<file path="src/rtl/uart_tx.sv">
// -----------------------------------------------------------------------------
// uart_tx: UART transmitter timed by a shared 16x-baud clock-enable strobe.
//
// Frame: idle high, one low start bit, 8 data bits LSB first, optional even
// parity bit, then P_STOP_BITS high stop bits. Every bit is held for exactly
// P_BIT_TIME strobe ticks. All state updates happen on the falling edge of CLK.
//
// Optional feature (compile-time macro UART_TX_PARITY_EN):
//   defined   -> an even-parity bit (XOR of the 8 data bits) follows data bit 7.
//   undefined -> no parity state or logic; data bit 7 is followed by stop bits.
//
// Parameters:
//   P_BIT_TIME   x16_BAUD ticks per bit (>= 2, default 16)
//   P_STOP_BITS  number of stop bits, 1 or 2 (default 2)
//
// Ports:
//   CLK         in   system clock, falling edge active
//   reset       in   asynchronous, active-high reset
//   x16_BAUD    in   one-CLK-wide clock-enable strobe at 16x baud
//   Di[7:0]     in   byte to transmit, sampled only on accept
//   send        in   transmit request; accepted when ready is high
//   ready       out  high when a new byte can be accepted
//   done        out  one-CLK pulse when the last stop bit has completed
//   serial_out  out  registered serial line, idle high
// -----------------------------------------------------------------------------
module uart_tx #(
  parameter int unsigned P_BIT_TIME  = 16,
  parameter int unsigned P_STOP_BITS = 2
) (
  input  logic       CLK,
  input  logic       reset,
  input  logic       x16_BAUD,
  input  logic [7:0] Di,
  input  logic       send,
  output logic       ready,
  output logic       done,
  output logic       serial_out
);

  // The stop phase is the longest single-counter interval, so it sizes the counter.
  localparam int unsigned StopTicks = P_STOP_BITS * P_BIT_TIME;
  localparam int unsigned CntW      = (StopTicks > 1) ? $clog2(StopTicks) : 1;

  localparam logic [CntW-1:0] BitLast  = CntW'(P_BIT_TIME - 1);
  localparam logic [CntW-1:0] StopLast = CntW'(StopTicks - 1);
  localparam logic [CntW-1:0] CntOne   = CntW'(1);

`ifdef UART_TX_PARITY_EN
  typedef enum logic [2:0] {
    StIdle   = 3'd0,
    StLoad   = 3'd1,
    StStart  = 3'd2,
    StData   = 3'd3,
    StStop   = 3'd4,
    StParity = 3'd5
  } state_e;
`else
  typedef enum logic [2:0] {
    StIdle  = 3'd0,
    StLoad  = 3'd1,
    StStart = 3'd2,
    StData  = 3'd3,
    StStop  = 3'd4
  } state_e;
`endif

  state_e          state_q, state_d;
  logic [CntW-1:0] cnt_q, cnt_d;
  logic [2:0]      idx_q, idx_d;
  logic [7:0]      data_q, data_d;
  logic            serial_q, serial_d;
  logic            ready_q, ready_d;
  logic            done_q, done_d;

  logic       tick;
  logic       accept;
  logic       bit_end;
  logic       stop_end;
  logic [2:0] idx_nxt;

  assign tick     = x16_BAUD;
  assign accept   = send & ready_q;
  assign bit_end  = (cnt_q == BitLast);
  assign stop_end = (cnt_q == StopLast);
  assign idx_nxt  = idx_q + 3'd1;

  // ---------------------------------------------------------------------------
  // State register: every piece of state, falling-edge clocked.
  // ---------------------------------------------------------------------------
  always_ff @(negedge CLK or posedge reset) begin
    if (reset) begin
      state_q  <= StIdle;
      cnt_q    <= '0;
      idx_q    <= '0;
      data_q   <= '0;
      serial_q <= 1'b1;
      ready_q  <= 1'b1;
      done_q   <= 1'b0;
    end else begin
      state_q  <= state_d;
      cnt_q    <= cnt_d;
      idx_q    <= idx_d;
      data_q   <= data_d;
      serial_q <= serial_d;
      ready_q  <= ready_d;
      done_q   <= done_d;
    end
  end

  // ---------------------------------------------------------------------------
  // Next-state logic: state, bit-time counter, bit index, latched byte.
  // Only accept happens off-strobe; every other move waits for a tick.
  // ---------------------------------------------------------------------------
  always_comb begin
    state_d = state_q;
    cnt_d   = cnt_q;
    idx_d   = idx_q;
    data_d  = data_q;

    case (state_q)
      StIdle: begin
        if (accept) begin
          state_d = StLoad;
          data_d  = Di;
        end
      end

      // Waits for the next strobe so the start bit is aligned to the tick grid.
      StLoad: begin
        if (tick) begin
          state_d = StStart;
          cnt_d   = '0;
        end
      end

      StStart: begin
        if (tick) begin
          if (bit_end) begin
            state_d = StData;
            idx_d   = '0;
            cnt_d   = '0;
          end else begin
            cnt_d = cnt_q + CntOne;
          end
        end
      end

      StData: begin
        if (tick) begin
          if (bit_end) begin
            cnt_d = '0;
            if (idx_q == 3'd7) begin
`ifdef UART_TX_PARITY_EN
              state_d = StParity;
`else
              state_d = StStop;
`endif
            end else begin
              idx_d = idx_nxt;
            end
          end else begin
            cnt_d = cnt_q + CntOne;
          end
        end
      end

`ifdef UART_TX_PARITY_EN
      StParity: begin
        if (tick) begin
          if (bit_end) begin
            state_d = StStop;
            cnt_d   = '0;
          end else begin
            cnt_d = cnt_q + CntOne;
          end
        end
      end
`endif

      // One continuous count covers all stop bits.
      StStop: begin
        if (tick) begin
          if (stop_end) begin
            state_d = StIdle;
            cnt_d   = '0;
            idx_d   = '0;
          end else begin
            cnt_d = cnt_q + CntOne;
          end
        end
      end

      // Unreachable encodings fall back to idle on the next tick.
      default: begin
        if (tick) begin
          state_d = StIdle;
          cnt_d   = '0;
          idx_d   = '0;
        end
      end
    endcase
  end

  // ---------------------------------------------------------------------------
  // Output logic: next values of the registered line, ready and done. Each
  // line change coincides with the state transition that starts the new bit,
  // so the line is glitch-free and exactly bit-aligned.
  // ---------------------------------------------------------------------------
  always_comb begin
    serial_d = serial_q;
    ready_d  = ready_q;
    done_d   = 1'b0;

    case (state_q)
      StIdle: begin
        serial_d = 1'b1;
        ready_d  = ~accept;
      end

      StLoad: begin
        if (tick) begin
          serial_d = 1'b0;
        end
      end

      StStart: begin
        if (tick && bit_end) begin
          serial_d = data_q[0];
        end
      end

      StData: begin
        if (tick && bit_end) begin
          if (idx_q == 3'd7) begin
`ifdef UART_TX_PARITY_EN
            serial_d = ^data_q;
`else
            serial_d = 1'b1;
`endif
          end else begin
            serial_d = data_q[idx_nxt];
          end
        end
      end

`ifdef UART_TX_PARITY_EN
      StParity: begin
        if (tick && bit_end) begin
          serial_d = 1'b1;
        end
      end
`endif

      StStop: begin
        if (tick && stop_end) begin
          serial_d = 1'b1;
          ready_d  = 1'b1;
          done_d   = 1'b1;
        end
      end

      default: begin
        if (tick) begin
          serial_d = 1'b1;
          ready_d  = 1'b1;
        end
      end
    endcase
  end

  assign serial_out = serial_q;
  assign ready      = ready_q;
  assign done       = done_q;

endmodule

</file>
<file path="config.mk">
export PLATFORM = asap7
export DESIGN_NAME = uart_tx
export DESIGN_NICKNAME = d
export VERILOG_FILES = /design/src/rtl/uart_tx.sv
export SDC_FILE = /design/constraint.sdc
export NUM_CORES = 1
export LEC_CHECK = 0
export ABC_CLOCK_PERIOD_IN_PS = 320
export CORE_UTILIZATION = 40
export CORNER = BC
export CTS_CLUSTER_SIZE = 10
export DETAILED_ROUTE_END_ITERATION = 7
export DONT_BUFFER_PORTS = 1
export HOLD_SLACK_MARGIN = 3.0
export PLACE_DENSITY = 0.62
export SYNTH_ARGS = -nofsm -noshare
export SYNTH_HDL_FRONTEND = slang
export SYNTH_SLANG_ARGS = --single-unit
export TNS_END_PERCENT = 10
</file>
<file path="constraint.sdc">
# times in ps, capacitances in fF
create_clock -name CLK -period 320 [get_ports CLK]
set_clock_uncertainty 5 [all_clocks]
set_input_delay 16 -clock CLK [delete_from_list [all_inputs] [get_ports CLK]]
set_output_delay 16 -clock CLK [all_outputs]
set_load 10 [all_outputs]
</file>
# --- Word-level counts from Yosys, hierarchy flattened ---
# Cells that the tools add are included.
totals:
  regBits: 22
  in_bits: 12
  out_inout_bits: 3
classes:
  n_addsub: 2
  magnitude_cmp: 1
  eq_ne: 20
  mux: 35
  bitwise: 5
  reduce_logical: 15
op_table:
  columns: ["cell", "count"]
  rows:
  - ["3-bit 2-to-1 mux", 15]
  - ["2-bit != test, second input constant", 13]
  - ["5-bit 2-to-1 mux", 5]
  - ["3-bit one-hot mux with 5 select lines", 1]
  - ["5-bit one-hot mux with 3 select lines", 1]
  - ["3-bit one-hot mux with 4 select lines", 1]
  - ["10-bit AND reduction", 1]
  - ["1-bit 2-to-1 mux", 9]
  - ["3-bit by 2-bit == test with 1-bit output, second input constant", 2]
  - ["3-bit == test, second input constant", 2]
  - ["6-bit AND reduction", 1]
  - ["5-bit by 1-bit adder with 5-bit output, second input constant", 1]
  - ["5-bit by 4-bit == test with 1-bit output, second input constant", 1]
  - ["5-bit == test, second input constant", 1]
  - ["1-bit one-hot mux with 5 select lines", 1]
  - ["5-bit AND reduction", 1]
  - ["5-bit nonzero test", 1]
  - ["3-bit by 4-bit less-than comparator with 1-bit output, second input constant", 1]
  - ["1-bit inverter", 4]
  - ["2-bit AND reduction", 2]
  - ["2-bit OR reduction", 2]
  - ["3-bit by 1-bit adder with 3-bit output, second input constant", 1]
  - ["1-bit binary-select mux with 3-bit select", 1]
  - ["3-bit by 1-bit == test with 1-bit output, second input constant", 1]
  - ["other kinds (8)", 9]

# --- Logic depth before layout (Yosys ltp) ---
depth:
  depth_word: 6
  depth_mapped: 7
  mapped_depth_nobuf: 5

==> metrics.cfg <==
[timing]
fin_ws_ps=5.992
worstMarginPinSlew_ps=91.94
setup_tns_ps=0
hold_viol_final=0
rsz0062_at_grt=false
drv_slew=0
slew-limit-headroom_pct=71.27
finalSetupViolations=0

[global_routing]
grt_max_degree=18
grt_pass1_vias=1445
gr-usage-all-layers_pct=6.135
gr-total-overflow=0
grt_pass1_wl_um=619

[critical_path]
r2r-end=idx_q[1]
r2r_start=cnt_q[1]
critPathMaxFanout=2
reg2reg_slack_ps=101
worst-path-buf-inv=1
critPathTopFamily=flip-flops
slowest_stage=DFFASRHQNx1
endpoint_kind=output pin
required_ps=299
max_stage_delay_ps=46
ff2ff_path_depth=5
crit_path_cell_trace=INVx1
crit_type=reg -> out
cp.arrival_ps=293
start_kind=flip-flop

[routing]
post_drt_wl_per_cell_um=1.533
drt-pass1-iter-count=3
detail-route-antenna-nets=0
wirelength_um=371
drtIter0Drc=35
via_count=1481
drc=0
avgViaCountPerCell=6.120

[cells_and_area]
fin_util_pct=49.61
fin_cells=242
syn_to_final_growth_pct=17.47
design_area_um2=23.33
nNetsFinal=205
drive_gt1_share_pct=22.92
n_antenna_cell=0

[logic_synthesis]
ys_ff_latch=22
syn_area_um2=19.86
syn_area_per_cell_um2=0.1342
async_flop_share_pct=100.0
yosys-top-cells-count=22 x DFFASRHQNx1, 20 x INVx1, 12 x AND2x2, 12 x NAND2x1, 12 x OA21x2
synth_most_common_cell=DFFASRHQNx1
synth_cell_types=34
synth_top_cell_area_share_pct=42.00
synthCells=148
synthFlopType=DFFASRHQNx1
yosys.area.top_type=DFFASRHQNx1
yosysSeqAreaShare_pct=42.00
synth_area_leaders=DFFASRHQNx1 42%, OA21x2 6.2%, AND2x2 5.3%
synth_warnings=1

[hold_path]
holdPathStages=1
hold_path.class=reg -> reg
min_from=serial_out
hold_end=serial_out

[clock_network]
cts_setup_buffers=0
root_buffer=BUFx2
h-tree-depth=1
ctsResizeCount=0
clk_pin_slew_ps=12
clock_latency_ps=48
cts_buffers=3
max-clock-path-buffers=2
cts_hold_buf=0
cts_tree=done
clock-sinks=22

[place]
placed_cells=217
port_buffers=0
placed_area_um2=21.96
place.gp.congestion=0.5064
dp.final_hpwl_um=273.2
preCtsSetupSlack_ps=36.09

[power_and_ir_drop]
p_leak_nw=11.49
power.density_nw_per_um2=25990
vdd_ir_drop_max_v=0.003494

[die]
die_w_um=9.045
die_h_um=9.045
fp-row-count=25
num_io_pins=15
initial_core_util_pct=42.23
die_area_um2=81.81
core_um2=47.02

[job]
drv_cap=0

[outcome]
run_status=finished, final reports clean

cells in the final DEF (no fill, tap or decap), drive strengths merged:
cell type	synthesis	routed
INV	20	41
DFFASRHQN	22	22
TIEHI	1	22
AO21	13	13
NAND2	12	12
OA21	12	12
AND2	12	12
AND3	8	8
BUF	6	8
NOR2	7	7
OR3	6	6
OR4	4	4
AND5	3	3
OR2	3	3
AND4	3	3
NAND3	2	2
OA211	2	2
AOI21	2	2
AO32	2	2
AO221	2	2
OR5	1	1
OAI22	1	1
AO22	1	1
OA33	1	1
AOI211	1	1
AOI22	1	1
state kept, by name (all words and copies together) (netlist names):
| register | flops |
|---|---|
| state_q | 3 |
| done | 1 |
| cnt_q | 5 |
| serial_out | 1 |
| ready | 1 |
| idx_q | 3 |
| data_q | 8 |
kinds of logic (layout without fill, tap and decap cells):
group | Yosys count | after routing | share of synthesized area [%]
AOI/OAI and AO/OA | 38 | 38 | 20.93
buffers and inverters | 26 | 49 | 7.562
DFF | 22 | 22 | 42.00
other | 1 | 22 | 0.2203
and+or+nand+nor | 61 | 61 | 29.30
routing by layer:
metal / wire [um] / track usage [%] / part of all wire [%] / vias up
M1: - / - / - / 579
M2: 136 / 12.56 / 37 / 786
M3: 178 / 11.60 / 48 / 98
M4: 44 / 3.281 / 12 / 18
M5: 12 / 2.781 / 3.2 / 0
M6: 0 / 0 / 0 / 0
M7: 0 / 0 / 0 / -
area by class of cell:
cell class / count / area, um2
Tap cell: 50 / 1.458
Tie cell: 22 / 0.9623
Clock inverter: 22 / 0.9623
Fill cell: 258 / 23.69
Sequential cell: 22 / 8.340
Inverter: 19 / 0.8311
Multi-Input combinational cell: 99 / 9.973
Clock buffer: 4 / 0.4520
Timing Repair Buffer: 4 / 0.3499
power breakdown:
part           internal [mW]  switching, mW  total (mW)
logic                  0.144          0.153       0.298
clock network         0.0505         0.0643       0.115
registers              0.149         0.0449       0.194
total                  0.344          0.262       0.606
per-stage QoR:
| stage | hold WS (ps) | total power, mW |
|---|---|---|
| after floorplan | 32.10 | 0.4993 |
| after global placement | 34.34 | 0.5064 |
| after detailed placement | 34.89 | 0.5123 |
| after CTS | 35.34 | 0.6053 |
| after global routing | 37.59 | 0.6310 |
| final | 36.14 | 0.6062 |
how the worst max path moves through the flow:
stage / startpoint / endpoint / slack [ps] / cells past startpoint
after global placement: send / state_q[0] / 39 / 5
after CTS: serial_out / serial_out / 6 / 1
final: serial_out / serial_out / 6 / 1
after global routing: serial_out / serial_out / 0.8 / 1
after floorplan: send / state_q[0] / 16 / 6
after detailed placement: send / state_q[0] / 36 / 5
Note: power is estimated with default switching activity, not from simulation.
